===== src/rtl/rv_multicycle_ctrl.sv =====
// -----------------------------------------------------------------------------
// rv_multicycle_ctrl
//   Control FSM for a multi-cycle RV32I datapath. One memory port is shared by
//   instruction fetch and data access. Each instruction walks through fetch,
//   decode, execute, memory and writeback steps. The FSM handshakes with the
//   memory port, counts retired instructions and halts for good on an
//   unsupported opcode.
//
// Ports
//   clk, rst_n   : clock (rising edge), asynchronous active-low reset
//   run          : level enable; sampled in IDLE and when an instruction retires
//   instr        : IR contents (opcode [6:0], funct3 [14:12])
//   zero         : ALU zero flag, used by BEQ/BNE
//   mem_ready    : memory completes the pending request this cycle
//   mem_req/mem_we/iord          : memory request, write strobe, address select
//   ir_write/pc_write/pc_src     : IR load, PC load and PC source select
//   reg_write/mem_to_reg         : register file write and writeback source
//   alu_src_a/alu_src_b/alu_op   : ALU operand selects and operation class
//   state_o      : current state encoding
//   halted       : high while parked in HALT after an illegal instruction
//   retire_cnt   : retired-instruction counter, wraps at 2^CNT_W
// -----------------------------------------------------------------------------
module rv_multicycle_ctrl #(
  parameter int CNT_W = 32
) (
  input  logic             clk,
  input  logic             rst_n,
  input  logic             run,
  input  logic [31:0]      instr,
  input  logic             zero,
  input  logic             mem_ready,
  output logic             mem_req,
  output logic             mem_we,
  output logic             iord,
  output logic             ir_write,
  output logic             pc_write,
  output logic             pc_src,
  output logic             reg_write,
  output logic             mem_to_reg,
  output logic [1:0]       alu_src_a,
  output logic [1:0]       alu_src_b,
  output logic [1:0]       alu_op,
  output logic [3:0]       state_o,
  output logic             halted,
  output logic [CNT_W-1:0] retire_cnt
);

  typedef enum logic [3:0] {
    S_IDLE     = 4'd0,
    S_FETCH    = 4'd1,
    S_DECODE   = 4'd2,
    S_MEM_ADDR = 4'd3,
    S_MEM_RD   = 4'd4,
    S_MEM_WB   = 4'd5,
    S_MEM_WR   = 4'd6,
    S_EXEC_R   = 4'd7,
    S_EXEC_I   = 4'd8,
    S_ALU_WB   = 4'd9,
    S_BRANCH   = 4'd10,
    S_HALT     = 4'd11
  } state_t;

  localparam logic [6:0] OP_LOAD   = 7'b0000011;
  localparam logic [6:0] OP_STORE  = 7'b0100011;
  localparam logic [6:0] OP_R      = 7'b0110011;
  localparam logic [6:0] OP_I      = 7'b0010011;
  localparam logic [6:0] OP_BRANCH = 7'b1100011;

  state_t           state_q, state_d;
  logic [CNT_W-1:0] retire_cnt_q, retire_cnt_d;
  logic             retire;

  logic [6:0] opcode;
  logic [2:0] funct3;
  assign opcode = instr[6:0];
  assign funct3 = instr[14:12];

  // Operand fields are consumed by the datapath, not by the controller.
  logic unused_instr_bits;
  assign unused_instr_bits = ^{instr[31:15], instr[11:7]};

  always_comb begin
    // NOTE: every signal written here gets a default first, so no path through
    // the case statement can leave one unassigned and infer a latch.
    state_d    = state_q;
    retire     = 1'b0;
    mem_req    = 1'b0;
    mem_we     = 1'b0;
    iord       = 1'b0;
    ir_write   = 1'b0;
    pc_write   = 1'b0;
    pc_src     = 1'b0;
    reg_write  = 1'b0;
    mem_to_reg = 1'b0;
    alu_src_a  = 2'b00;
    alu_src_b  = 2'b00;
    alu_op     = 2'b00;
    halted     = 1'b0;

    unique case (state_q)
      S_IDLE: begin
        if (run) state_d = S_FETCH;
      end
      S_FETCH: begin
        // PC+4 is computed by the ALU every fetch cycle; IR and PC only load
        // on the cycle the memory actually returns the instruction.
        mem_req   = 1'b1;
        alu_src_b = 2'b01;
        if (mem_ready) begin
          ir_write = 1'b1;
          pc_write = 1'b1;
          state_d  = S_DECODE;
        end
      end
      S_DECODE: begin
        // Old PC + imm lands in ALUOut as the speculative branch target.
        alu_src_a = 2'b10;
        alu_src_b = 2'b10;
        if (opcode == OP_LOAD || opcode == OP_STORE) state_d = S_MEM_ADDR;
        else if (opcode == OP_R)                     state_d = S_EXEC_R;
        else if (opcode == OP_I)                     state_d = S_EXEC_I;
        else if (opcode == OP_BRANCH && (funct3 == 3'b000 || funct3 == 3'b001))
                                                     state_d = S_BRANCH;
        else                                         state_d = S_HALT;
      end
      S_MEM_ADDR: begin
        alu_src_a = 2'b01;
        alu_src_b = 2'b10;
        state_d   = (opcode == OP_LOAD) ? S_MEM_RD : S_MEM_WR;
      end
      S_MEM_RD: begin
        mem_req = 1'b1;
        iord    = 1'b1;
        if (mem_ready) state_d = S_MEM_WB;
      end
      S_MEM_WB: begin
        reg_write  = 1'b1;
        mem_to_reg = 1'b1;
        retire     = 1'b1;
      end
      S_MEM_WR: begin
        mem_req = 1'b1;
        mem_we  = 1'b1;
        iord    = 1'b1;
        retire  = mem_ready;
      end
      S_EXEC_R: begin
        alu_src_a = 2'b01;
        alu_op    = 2'b10;
        state_d   = S_ALU_WB;
      end
      S_EXEC_I: begin
        alu_src_a = 2'b01;
        alu_src_b = 2'b10;
        alu_op    = 2'b10;
        state_d   = S_ALU_WB;
      end
      S_ALU_WB: begin
        reg_write = 1'b1;
        retire    = 1'b1;
      end
      S_BRANCH: begin
        alu_src_a = 2'b01;
        alu_op    = 2'b01;
        pc_src    = 1'b1;
        pc_write  = ((funct3 == 3'b000) && zero) || ((funct3 == 3'b001) && !zero);
        retire    = 1'b1;
      end
      S_HALT: begin
        halted = 1'b1;
      end
      default: begin
        state_d = S_IDLE;
      end
    endcase

    // Retirement is the only point where run=0 takes effect mid-stream.
    retire_cnt_d = retire_cnt_q;
    if (retire) begin
      retire_cnt_d = retire_cnt_q + CNT_W'(1);
      state_d      = run ? S_FETCH : S_IDLE;
    end
  end

  // NOTE: state flops use non-blocking assignments so every flop samples the
  // values from before the edge, independent of statement order.
  always_ff @(posedge clk or negedge rst_n) begin
    if (!rst_n) begin
      state_q      <= S_IDLE;
      retire_cnt_q <= '0;
    end else begin
      state_q      <= state_d;
      retire_cnt_q <= retire_cnt_d;
    end
  end

  assign state_o    = state_q;
  assign retire_cnt = retire_cnt_q;

endmodule

===== config.mk =====
export PLATFORM = asap7
export DESIGN_NAME = rv_multicycle_ctrl
export DESIGN_NICKNAME = d
export VERILOG_FILES = /design/src/rtl/rv_multicycle_ctrl.sv
export SDC_FILE = /design/constraint.sdc
export NUM_CORES = 1
export LEC_CHECK = 0
export ABC_CLOCK_PERIOD_IN_PS = 428
export BUFFER_PORTS_ARGS = -buffer_cell BUFx2_ASAP7_75t_R
export CAP_MARGIN = 20
export CORE_MARGIN = 1
export CORE_UTILIZATION = 53
export CORNER = TC
export CTS_BUF_LIST = BUFx2_ASAP7_75t_R
export CTS_CLUSTER_DIAMETER = 15
export CTS_CLUSTER_SIZE = 30
export DETAILED_ROUTE_END_ITERATION = 10
export PLACE_DENSITY = 0.95
export REMOVE_ABC_BUFFERS = 1
export SETUP_SLACK_MARGIN = 5.0
export SLEW_MARGIN = 30
export SYNTH_ARGS = -nofsm -noshare
export SYNTH_HDL_FRONTEND = slang
export SYNTH_SLANG_ARGS = --single-unit

===== constraint.sdc =====
# times in ps, capacitances in fF
create_clock -name clk -period 428 [get_ports clk]
set_input_delay 64.2 -clock clk [delete_from_list [all_inputs] [get_ports clk]]
set_output_delay 64.2 -clock clk [all_outputs]
set_load 2 [all_outputs]

==> flow_summary.rst, run 1 <==
.. list-table::
   :header-rows: 1

   * - Metric
     - Value
   * - Via count
     - 2310
   * - Number of top-level pins
     - slightly below 90
   * - Number of cells upsized or downsized after cts
     - 0
   * - Worst slew margin relative to its limit
     - 0.514
   * - Capturing element type of the critical path
     - register
   * - Wire length of the first global-routing pass
     - ~1000 µm
   * - Arrival time reported for the critical path endpoint
     - between 400 and 500 ps
   * - Peak supply drop
     - 2.74 mV
   * - Count of fill cells added during filler insertion
     - 302
   * - #FFs+latches synth
     - 36
   * - M4 wire length
     - roughly 80 µm
   * - Number of sinks on the clock net
     - 36
   * - Clock Path Buffers
     - 2
   * - Standard-cell row count
     - 28
   * - Highest attainable clock frequency
     - about 2600 MHz
   * - Reg2reg setup slack
     - between 40 and 50 ps
   * - Depth of the most critical reg-to-reg path
     - 7
   * - Period Utilization, post-route
     - 0.887
   * - Root buffer selected by CTS
     - BUFx2
   * - Required time of the critical path
     - 463 ps
   * - RSZ-0062 raised after global routing
     - no
   * - Fin Setup TNS
     - 0 ps
   * - Cells after synthesis
     - 219
   * - Clock skew
     - 4.86 ps
   * - Share of power burned in registers
     - 0.336
   * - Average wire per cell in the routed design
     - about 1.6 µm
   * - Path type of the worst setup path
     - reg2reg
   * - Initial cell density of the core
     - 0.544
   * - Number of DRC violations after detailed-routing iteration 0
     - 30
   * - Reg-to-reg startpoint
     - state_o[1]
   * - HPWL reported at the end of detailed placement
     - 494 µm
   * - Vias in the first global route
     - approximately 2200
   * - Number of buffer cells added on primary ports
     - 65
   * - Total Die Area
     - 94.3 µm²
   * - Chip height
     - 9.71 µm
   * - Syn Area/Cell
     - 0.144 µm²
   * - Sequential area share after synthesis
     - 0.433
   * - Horizontal die dimension
     - about 9.7 µm
   * - Synthesis Warnings
     - 1
   * - Clock network power share
     - 0.114
   * - Total wire length after detailed routing
     - a little over 600 µm
   * - Most frequently used flop master after synthesis
     - DFFASRHQNx1
   * - Actual transition at the worst max-transition pin
     - about 160 ps
   * - Global placement routability congestion
     - 0.550
   * - Synth-to-Final Area Change
     - 25.3%
   * - Min cycle time layout
     - ~380 ps
   * - Layout Nets
     - between 300 and 400
   * - Final hold vios
     - 0
   * - Status
     - finished clean
   * - Number of max-cap violations
     - 0
   * - GR Util All Layers
     - 0.0791
   * - Count of TritonRoute iterations in the first routing pass
     - 3
   * - DRC violations left
     - 0
   * - Cell area after synthesis
     - 31.5 µm²
   * - Diode count
     - 0
   * - Post-CTS setup repair buffer count
     - 0
   * - CTS clock-pin slew for the worst setup and hold paths
     - 33 ps
   * - Clock tree from TritonCTS
     - done
   * - # setup viols final
     - 0
   * - Max FO, Critical Path
     - 7
   * - Routed wire length on M3
     - slightly above 300 µm
   * - Sw Pwr
     - around 160 µW
   * - Maximum single-stage delay on the critical path
     - 95 ps
   * - Critical path cell sequence
     - INVx8, OA211x2, OR5x1, BUFx3, OR3x1, OR4x1, XNOR2x2
   * - Power density over cell area
     - 9980 nW/µm²
   * - Clock insertion delay at the later pin of the skew report
     - 52 ps
   * - Share of flip-flops with an asynchronous set or reset after synthesis
     - 1.00
   * - Final Core Density
     - 0.682
   * - Maximum number of pins on one net before global-route repair
     - 37
   * - Logic gate share of total power
     - 0.550
   * - Pint
     - 236 µW
   * - Switch share
     - 0.402
   * - Fraction of final layout cells sized beyond drive strength 1
     - 0.418
   * - Post-cts hold buffer count
     - 0
   * - Routed length on M2
     - between 200 and 250 µm
   * - Master of the slowest instance on the critical path
     - DFFASRHQNx1
   * - Critical Path Source Type
     - register
   * - Core region area
     - 58.0 µm²
   * - Antenna Nets Post-Route
     - 0
   * - Number of clock buffers inserted by TritonCTS
     - 5
   * - Endpoint of the worst register-to-register path
     - retire_cnt[21]
   * - Class of the most critical hold timing path
     - in2async
   * - Leakage power total
     - 0.0321 µW
   * - Number of vias per cell after detailed routing
     - 6.09
   * - Number of pins with negative max-slew slack in the final report
     - 0
   * - Total congestion overflow after global routing
     - 0
   * - Count of unique library cells instantiated by Yosys
     - 30
   * - Number of H-tree levels
     - 2
==> flip-flops by register name, indices dropped and copies added (netlist names) <==
signal	flops
retire_cnt	32
state_o	4
==> area by class of cell <==
| type | count | area, µm² | area share |
|---|---|---|---|
| Clock buffer | 5 | 0.365 | 0.00923 |
| Clock inverter | 2 | 0.117 | 0.00295 |
| Inverter | 42 | 1.94 | 0.0491 |
| Multi-Input combinational cell | 132 | 15.1 | 0.381 |
| Sequential cell | 36 | 13.6 | 0.345 |
| Tap cell | 56 | 1.63 | 0.0413 |
| Tie cell | 36 | 1.57 | 0.0399 |
| Timing Repair Buffer | 70 | 5.18 | 0.131 |
==> kinds of logic after synthesis <==
family / synth area share
and+or+nand+nor: 0.233
buffers and inverters: 0.0883
DFF: 0.433
xor gates and xnor gates: 0.170
AOI/OAI and AO/OA: 0.0749
other: 0.00139
==> worst max-delay path by stage <==
stage	start	to	slack, ps	cells after the start
3_5_place_dp	mem_ready	retire_cnt[26]	55	8
3_3_place_gp	mem_ready	retire_cnt[21]	58	8
5_1_grt	state_o[1]	retire_cnt[20]	39	7
6_report	state_o[1]	retire_cnt[21]	49	7
4_1_cts	state_o[1]	retire_cnt[20]	50	7
2_1_floorplan	state_o[3]	retire_cnt[30]	34	5
==> power groups by stage <==
stage	clock network, µW	logic (µW)	registers, µW
3_5_place_dp	0	217	135
4_1_cts	45.5	218	133
6_report	45.0	217	133
2_1_floorplan	0	148	143
5_1_grt	47.8	227	134
3_3_place_gp	0	215	135
==> through the flow <==
stage | cells | total power (µW) | hold slack [ps] | cell area [µm²] | setup slack, ps
after floorplan | 246 | 291 | 43.0 | 32.2 | 34.0
after global placement | 372 | 350 | 65.5 | 39.0 | 58.0
after detailed placement | 372 | 353 | 70.2 | 39.0 | 55.2
after CTS | 379 | 396 | 36.4 | 39.5 | 50.0
after global routing | 379 | 408 | 35.2 | 39.5 | 38.8
final | 379 | 394 | 35.3 | 39.5 | 48.6
==> critical path, delay by kind of cell, from the launching register on <==
family | cells | cell delay [ps]
AOI/OAI and AO/OA | 1 | 35
xor gates and xnor gates | 1 | 30
buffers and inverters | 2 | 50
DFF | 1 | 95
and+or+nand+nor | 3 | 151
==> routing by layer <==
metal	track usage	part of all wire	vias up
M1	-	-	881
M2	0.163	0.34	1229
M3	0.159	0.50	174
M4	0.0388	0.13	24
M5	0.0264	0.033	2
M6	0	0	0
M7	0	0	-
==> placed cells by master, fill, tap and decap left out, types with 3 or more instances in the layout <==
cell type | netlist | layout
BUFx2 | 6 | 70
INVx1 | 41 | 41
DFFASRHQNx1 | 36 | 36
TIEHIx1 | 1 | 36
XNOR2x2 | 28 | 28
OR3x1 | 17 | 17
AND2x2 | 14 | 14
NOR2x1 | 9 | 9
OR5x1 | 9 | 9
AND3x1 | 8 | 8
OR4x1 | 8 | 8
AO21x1 | 5 | 5
BUFx3 | 0 | 5
OA21x2 | 4 | 4
XNOR2x1 | 4 | 4
OAI21x1 | 4 | 4
NAND2x1 | 4 | 4
OR2x2 | 3 | 3
==> Yosys cell counts (2+ instances only) <==
| cell type | count | area share |
|---|---|---|
| AO21x1 | 5 | 0.014 |
| INVx1 | 41 | 0.057 |
| OR4x1 | 8 | 0.026 |
| AND3x1 | 8 | 0.022 |
| AO22x1 | 2 | 0.0083 |
| AND4x1 | 2 | 0.0065 |
| OA21x2 | 4 | 0.013 |
| OR2x2 | 3 | 0.0083 |
| OR3x1 | 17 | 0.047 |
| OA22x2 | 2 | 0.0092 |
| XNOR2x2 | 28 | 0.14 |
| DFFASRHQNx1 | 36 | 0.43 |
| AO32x1 | 2 | 0.0074 |
| OAI21x1 | 4 | 0.015 |
| OR4x2 | 2 | 0.0074 |
| NOR2x1 | 9 | 0.025 |
| BUFx2 | 6 | 0.014 |
| XNOR2x1 | 4 | 0.022 |
| NAND2x1 | 4 | 0.011 |
| AND2x2 | 14 | 0.039 |
| OR5x1 | 9 | 0.033 |
Note: power is estimated with default switching activity, not from simulation.
==> run 2, diff against run 1 <==
--- a/config.mk
+++ b/config.mk
@@ -8,8 +8,11 @@
 export ABC_CLOCK_PERIOD_IN_PS = 428
 export BUFFER_PORTS_ARGS = -buffer_cell BUFx2_ASAP7_75t_R
 export CAP_MARGIN = 20
+export CELL_PAD_IN_SITES_DETAIL_PLACEMENT = 1
+export CELL_PAD_IN_SITES_GLOBAL_PLACEMENT = 1
+export CORE_ASPECT_RATIO = 1.5
 export CORE_MARGIN = 1
-export CORE_UTILIZATION = 53
+export CORE_UTILIZATION = 41
 export CORNER = TC
 export CTS_BUF_LIST = BUFx2_ASAP7_75t_R
 export CTS_CLUSTER_DIAMETER = 15
==> flow_summary.rst, run 2 (synthesized netlist as in run 1, its figures left out) <==
.. list-table::
   :header-rows: 1

   * - Metric
     - Value
   * - Clock Path Buffers
     - 2 (unchanged)
   * - Total congestion overflow after global routing
     - 0 (unchanged)
   * - Standard-cell row count
     - 39 (+39%)
   * - GR Util All Layers
     - 0.0743 (-0.00481)
   * - Core region area
     - 75.1 µm² (+29%)
   * - Critical Path Source Type
     - register
   * - Arrival time reported for the critical path endpoint
     - 418 ps (+4 ps)
   * - Via count
     - 2273 (-1.6%)
   * - Routed wire length on M3
     - 381 µm (+25%)
   * - Root buffer selected by CTS
     - BUFx2
   * - Number of DRC violations after detailed-routing iteration 0
     - 45 (+50%)
   * - Master of the slowest instance on the critical path
     - DFFASRHQNx1
   * - Endpoint of the worst register-to-register path
     - retire_cnt[30]
   * - Synth-to-Final Area Change
     - 27.6%
   * - Class of the most critical hold timing path
     - in2async
   * - Number of buffer cells added on primary ports
     - 65 (unchanged)
   * - Total wire length after detailed routing
     - 682 µm (+12%)
   * - DRC violations left
     - 0 (unchanged)
   * - Number of H-tree levels
     - 2 (unchanged)
   * - Overall power after layout
     - 400 µW (+1.5%)
   * - Count of TritonRoute iterations in the first routing pass
     - 4 (+1)
   * - Diode count
     - 0 (unchanged)
   * - Initial cell density of the core
     - 0.420 (-0.124)
   * - Required time of the critical path
     - 465 ps (+2 ps)
   * - # setup viols final
     - 0 (unchanged)
   * - Total Die Area
     - 117 µm² (+24%)
   * - Post-cts hold buffer count
     - 0 (unchanged)
   * - CTS clock-pin slew for the worst setup and hold paths
     - 35 ps (+2 ps)
   * - Clock tree from TritonCTS
     - done
   * - Reg2reg setup slack
     - 47 ps (-2 ps)
   * - Critical path cell sequence
     - INVx8, OA211x2, OR5x1, OR5x2, OR5x1, XNOR2x2
   * - Number of pins with negative max-slew slack in the final report
     - 0 (unchanged)
   * - Number of clock buffers inserted by TritonCTS
     - 5 (unchanged)
   * - Top sig layer
     - M5
   * - HPWL reported at the end of detailed placement
     - 559 µm (+13%)
   * - Period Utilization, post-route
     - 0.890 (+0.00388)
   * - Worst slew margin relative to its limit
     - 0.506 (-0.00793)
   * - Depth of the most critical reg-to-reg path
     - 6 (-1)
   * - Maximum number of pins on one net before global-route repair
     - 37 (unchanged)
   * - Vias in the first global route
     - 2370 (+6.9%)
   * - Number of top-level pins
     - 88 (unchanged)
   * - Wire length of the first global-routing pass
     - 1130 µm (+13%)
   * - Commonest cells after routing, fill and taps aside
     - 71 x BUFx2, 41 x INVx1, 36 x DFFASRHQNx1, 36 x TIEHIx1, 28 x XNOR2x2
   * - Most common cell after layout, fill and taps aside
     - BUFx2
   * - Average wire per cell in the routed design
     - 1.70 µm (+5.6%)
   * - Clock insertion delay at the later pin of the skew report
     - 53 ps (about the same)
   * - Max FO, Critical Path
     - 7 (unchanged)
   * - Highest attainable clock frequency
     - 2620 MHz (-0.44%)
   * - Number of max-cap violations
     - 0 (unchanged)
   * - Leakage power total
     - 0.0322 µW (+0.29%)
   * - Fin Setup TNS
     - 0 ps (unchanged)
   * - Placed instance count
     - 394 (+5.9%)
   * - M4 wire length
     - 62 µm (-21%)
   * - Peak supply drop
     - 3.12 mV (+14%)
   * - Number of cells upsized or downsized after cts
     - 0 (unchanged)
   * - Capturing element type of the critical path
     - register
   * - Fraction of final layout cells sized beyond drive strength 1
     - 0.420 (+0.00180)
   * - Chip height
     - 12.7 µm (+31%)
   * - Path type of the worst setup path
     - reg2reg
   * - Fin cells
     - 402 (+6.1%)
   * - Maximum single-stage delay on the critical path
     - 96 ps (about the same)
   * - Reg-to-reg startpoint
     - state_o[1]
   * - Number of flip-flops under the largest register name
     - 32 (unchanged)
   * - Horizontal die dimension
     - 9.16 µm (-5.7%)
   * - Min cycle time layout
     - 381 ps (+1.66 ps)
   * - Power density over cell area
     - 9950 nW/µm² (-0.35%)
   * - RSZ-0062 raised after global routing
     - no
   * - Number of vias per cell after detailed routing
     - 5.65 (-7.2%)
   * - Status
     - finished clean
   * - Actual transition at the worst max-transition pin
     - 158 ps (+2.54 ps)
   * - Layout Nets
     - 360 (unchanged)
   * - Antenna Nets Post-Route
     - 0 (unchanged)
   * - Clock skew
     - 5.11 ps (+0.241 ps)
   * - Cell with the most instances on the worst path
     - OR5x1
   * - Number of sinks on the clock net
     - 36 (unchanged)
   * - Global placement routability congestion
     - 0.546 (-0.85%)
   * - Post-CTS setup repair buffer count
     - 0 (unchanged)
   * - Routed length on M2
     - 212 µm (+3.4%)
   * - Final hold vios
     - 0 (unchanged)
[run 2: cell types whose count changed in the layout (fill, tap and decap cells not counted)]
cell,delta
BUFx2,+1
INVx3,+1
INVx2,-1
[run 2: power by group]
part,leakage (µW),internal (µW),switching [µW],total [µW]
combinational,0.0248,112,106,218
sequential,0.00681,111,22.7,133
clock,0.000537,15.7,33.5,49.2
total,0.0322,239,162,400
[run 2: final cells by class]
cell class                 instances  area, µm²
tap                               78       2.27
inverter                          42       1.94
tie                               36       1.57
sequential                        36       13.6
timing repair buffer              70       5.18
clock inverter                     2      0.131
multi-input combinational        132       15.1
fill                             557       34.8
clock buffer                       6      0.437
[run 2: critical path: cells and delay by family, from the launching register on]
family	cells	cell delay (ps)
simple gates	3	185
buf+inv	1	16
compound gates	1	36
flops	1	96
xor+xnor	1	31
[run 2: metal layers]
metal	up-vias	track usage
M1	882	-
M2	1241	0.124
M3	114	0.172
M4	36	0.0351
M5	0	0.0287
M6	0	0
M7	-	0
[run 2: worst max-delay path by stage]
stage,slack (ps),depth (start not counted),start,to
6_report,47,6,state_o[1],retire_cnt[30]
5_1_grt,38,6,state_o[0],pc_write
4_1_cts,46,6,state_o[1],retire_cnt[30]
3_5_place_dp,52,8,mem_ready,retire_cnt[26]
3_3_place_gp,55,8,mem_ready,retire_cnt[21]
2_1_floorplan,34,5,state_o[3],retire_cnt[30]
[run 2: stage by stage]
stage / setup slack [ps] / hold slack, ps / util / cell area (µm²)
finish: 46.9 / 32.3 / 0.536 / 40.2
global route: 38.2 / 33.9 / 0.536 / 40.2
CTS: 45.7 / 33.7 / 0.536 / 40.2
detailed placement: 52.1 / 70.3 / 0.529 / 39.7
global placement: 54.6 / 65.7 / 0.529 / 39.7
floorplan: 34.0 / 43.0 / - / 32.2
==> run 3, diff against run 2 <==
--- a/config.mk
+++ b/config.mk
@@ -5,6 +5,7 @@
 export SDC_FILE = /design/constraint.sdc
 export NUM_CORES = 1
 export LEC_CHECK = 0
+export ABC_AREA = 1
 export ABC_CLOCK_PERIOD_IN_PS = 428
 export BUFFER_PORTS_ARGS = -buffer_cell BUFx2_ASAP7_75t_R
 export CAP_MARGIN = 20
@@ -12,7 +13,7 @@
 export CELL_PAD_IN_SITES_GLOBAL_PLACEMENT = 1
 export CORE_ASPECT_RATIO = 1.5
 export CORE_MARGIN = 1
-export CORE_UTILIZATION = 41
+export CORE_UTILIZATION = 43
 export CORNER = TC
 export CTS_BUF_LIST = BUFx2_ASAP7_75t_R
 export CTS_CLUSTER_DIAMETER = 15
==> flow_summary.rst, run 3 <==
.. list-table::
   :header-rows: 1

   * - Metric
     - Value
   * - Status
     - finished clean
   * - Count of unique library cells instantiated by Yosys
     - 34 (+13%)
   * - Buffers & Inverters on Critical Path
     - 2 (+1)
   * - Most frequently used flop master after synthesis
     - DFFASRHQNx1
   * - Synthesis Warnings
     - 1 (unchanged)
   * - Total congestion overflow after global routing
     - 0 (unchanged)
   * - Via count
     - 2944 (+30%)
   * - Cells taking the most area after synthesis
     - DFFASRHQNx1 32%, NOR2x1 14%, NAND2x1 8.0%
   * - Cell area after synthesis
     - 42.9 µm² (+36%)
   * - Highest attainable clock frequency
     - 2560 MHz (-2.3%)
   * - Most numerous cell in the Yosys netlist
     - NOR2x1
   * - DRC violations left
     - 0 (unchanged)
   * - Period Utilization, post-route
     - 0.911 (+0.0205)
   * - Number of buffer cells added on primary ports
     - 65 (unchanged)
   * - Class of the most critical hold timing path
     - in2async
   * - Reg2reg setup slack
     - 74 ps (+27 ps)
   * - Final hold vios
     - 0 (unchanged)
   * - Peak supply drop
     - 2.05 mV (-34%)
   * - Initial cell density of the core
     - 0.445 (+0.0251)
   * - Area taken by flip-flops and latches
     - 13.6 µm² (unchanged)
   * - Clock tree from TritonCTS
     - done
   * - Arrival time reported for the critical path endpoint
     - 326 ps (-93 ps)
   * - Share of flip-flops with an asynchronous set or reset after synthesis
     - 1.00 (unchanged)
   * - Placement Setup Slack
     - 79.2 ps (+27.1 ps)
   * - Maximum single-stage delay on the critical path
     - 94 ps (-2 ps)
   * - Count of TritonRoute iterations in the first routing pass
     - 4 (unchanged)
   * - Number of flip-flops under the largest register name
     - 32 (unchanged)
   * - Actual transition at the worst max-transition pin
     - 162 ps (+4.27 ps)
   * - Wire length of the first global-routing pass
     - 1450 µm (+28%)
   * - Clock skew
     - 6.16 ps (+1.05 ps)
   * - Endpoint of the worst register-to-register path
     - state_o[2]
   * - Overall power after layout
     - 428 µW (+6.8%)
   * - Commonest cells after routing, fill and taps aside
     - 71 x BUFx2, 67 x NOR2x1, 46 x INVx1, 39 x NAND2x1
   * - Worst slew margin relative to its limit
     - 0.493 (-0.0133)
   * - Maximum number of pins on one net before global-route repair
     - 37 (unchanged)
   * - Cell types with the highest counts after synthesis
     - 67 x NOR2x1, 46 x INVx1, 39 x NAND2x1
   * - Diode count
     - 0 (unchanged)
   * - Critical path's top delay family
     - simple AND/OR/NAND/NOR gates
   * - Clock Path Buffers
     - 2 (unchanged)
   * - GR Util All Layers
     - 0.0803 (+0.00591)
   * - HPWL reported at the end of detailed placement
     - 766 µm (+37%)
   * - Number of clock buffers inserted by TritonCTS
     - 5 (unchanged)
   * - Average wire per cell in the routed design
     - 1.73 µm (+1.9%)
   * - Core region area
     - 96.2 µm² (+28%)
   * - Antenna Nets Post-Route
     - 0 (unchanged)
   * - Number of pins with negative max-slew slack in the final report
     - 0 (unchanged)
   * - Synth-to-Final Area Change
     - 20.3%
   * - Yosys top cell area share
     - 0.318 (-0.114)
   * - Number of DRC violations after detailed-routing iteration 0
     - 56 (+24%)
   * - Clock insertion delay at the later pin of the skew report
     - 56 ps (+3 ps)
   * - Final Core Density
     - 0.536 (about the same)
   * - Depth of the most critical reg-to-reg path
     - 9 (+3)
   * - Fin Setup TNS
     - 0 ps (unchanged)
   * - Capturing element type of the critical path
     - primary output
   * - Critical Path Source Type
     - register
   * - Required time of the critical path
     - 364 ps (-101 ps)
   * - Crit. Startpoint
     - state_o[1]
   * - #FFs+latches synth
     - 36 (unchanged)
   * - Cells after synthesis
     - 331 (+51%)
   * - Path type of the worst setup path
     - reg2out
   * - Horizontal die dimension
     - 10.2 µm (+11%)
   * - Post-cts hold buffer count
     - 0 (unchanged)
   * - Count of fill cells added during filler insertion
     - 725 (+30%)
   * - Min cycle time layout
     - 390 ps (+8.78 ps)
   * - Standard-cell row count
     - 44 (+13%)
   * - Final critical-path setup slack
     - 38.1 ps (-8.78 ps)
   * - Master of the slowest instance on the critical path
     - DFFASRHQNx1
   * - Total Die Area
     - 144 µm² (+24%)
   * - Max FO, Critical Path
     - 4 (-3)
   * - Number of top-level pins
     - 88 (unchanged)
   * - Most common cell after layout, fill and taps aside
     - BUFx2
   * - Sequential area share after synthesis
     - 0.318 (-0.114)
   * - Number of vias per cell after detailed routing
     - 5.64 (-0.25%)
   * - Layout Nets
     - 470 (+31%)
   * - Power density over cell area
     - 8300 nW/µm² (-17%)
   * - Total wire length after detailed routing
     - 902 µm (+32%)
   * - Multi-input logic area
     - 25.6 µm² (+70%)
   * - Number of sinks on the clock net
     - 36 (unchanged)
   * - Critical path cell sequence
     - NAND2x1, INVx1, AND2x2, AO21x1, OR3x1, BUFx2
   * - Syn Area/Cell
     - 0.129 µm² (-10%)
   * - Number of max-cap violations
     - 0 (unchanged)
   * - Leakage power total
     - 0.0373 µW (+16%)
   * - Vias in the first global route
     - 3084 (+30%)
   * - Fraction of final layout cells sized beyond drive strength 1
     - 0.327 (-0.0926)
   * - CTS clock-pin slew for the worst setup and hold paths
     - 37 ps (+2 ps)
   * - Most area-hungry cell type in the Yosys netlist
     - DFFASRHQNx1
   * - Global placement routability congestion
     - 0.546 (about the same)
   * - RSZ-0062 raised after global routing
     - no
   * - Root buffer selected by CTS
     - BUFx2
   * - Chip height
     - 14.2 µm (+12%)
   * - Fin Hold WS
     - 28.4 ps (-3.85 ps)
   * - Reg-to-reg startpoint
     - state_o[0]
   * - Number of H-tree levels
     - 2 (unchanged)
   * - # setup viols final
     - 0 (unchanged)
[run 3: cell count changes after synthesis, sizes merged, moves of 8 or more]
cell	previous run	this run
NAND2	4	42
OR5	10	0
NOR3	0	11
OR3	18	4
NOR2	9	78
OR4	10	0
OAI21	4	12
INV	42	53
XNOR2	32	1
XOR2	1	24
[run 3: timing repair]
item | in CTS | in global routing
setup buffers | 0 | 4
gates resized for setup | 0 | 0
setup endpoints to repair | 0 | 1
[run 3: per-layer routing]
layer	vias up	routed length, µm	GRT usage	part of all wire
M7	-	0	0	0
M6	0	0	0	0
M5	0	22	0.0224	0.024
M4	27	70	0.0274	0.078
M3	119	520	0.193	0.58
M2	1632	287	0.141	0.32
M1	1166	-	-	-
[run 3: logic make-up after synthesis]
family | after synthesis | share of synthesized area
simple gates | 171 | 0.409
xor+xnor | 25 | 0.0953
other cells | 1 | 0.00102
buf+inv | 62 | 0.0840
flops | 36 | 0.318
compound gates | 36 | 0.0922
[run 3: final cells by class]
type,count,share of cell area
Tie cell,36,0.0306
Clock buffer,6,0.00849
Multi-Input combinational cell,232,0.496
Timing Repair Buffer,69,0.0987
Inverter,53,0.0492
Clock inverter,2,0.00255
Sequential cell,36,0.265
Tap cell,88,0.0498
[run 3: where the power goes]
group	internal, µW	switching, µW	total, µW
registers	90.2	24.1	114
clock network	15.7	34.2	49.9
logic	98.7	165	263
total	205	223	428
[run 3: per-stage QoR]
stage / cells / area (µm²)
3_3_place_gp: 510 / 50.6
2_1_floorplan: 357 / 43.3
3_5_place_dp: 510 / 50.6
6_report: 522 / 51.5
4_1_cts: 518 / 51.2
5_1_grt: 522 / 51.5
[run 3: worst max-delay path by stage]
stage | to | slack, ps | depth (start not counted)
CTS | alu_src_a[0] | 18 | 6
floorplan | state_o[2] | 107 | 8
detailed placement | state_o[2] | 79 | 8
finish | alu_src_a[0] | 38 | 6
global route | alu_src_a[0] | 28 | 6
global placement | state_o[2] | 85 | 8
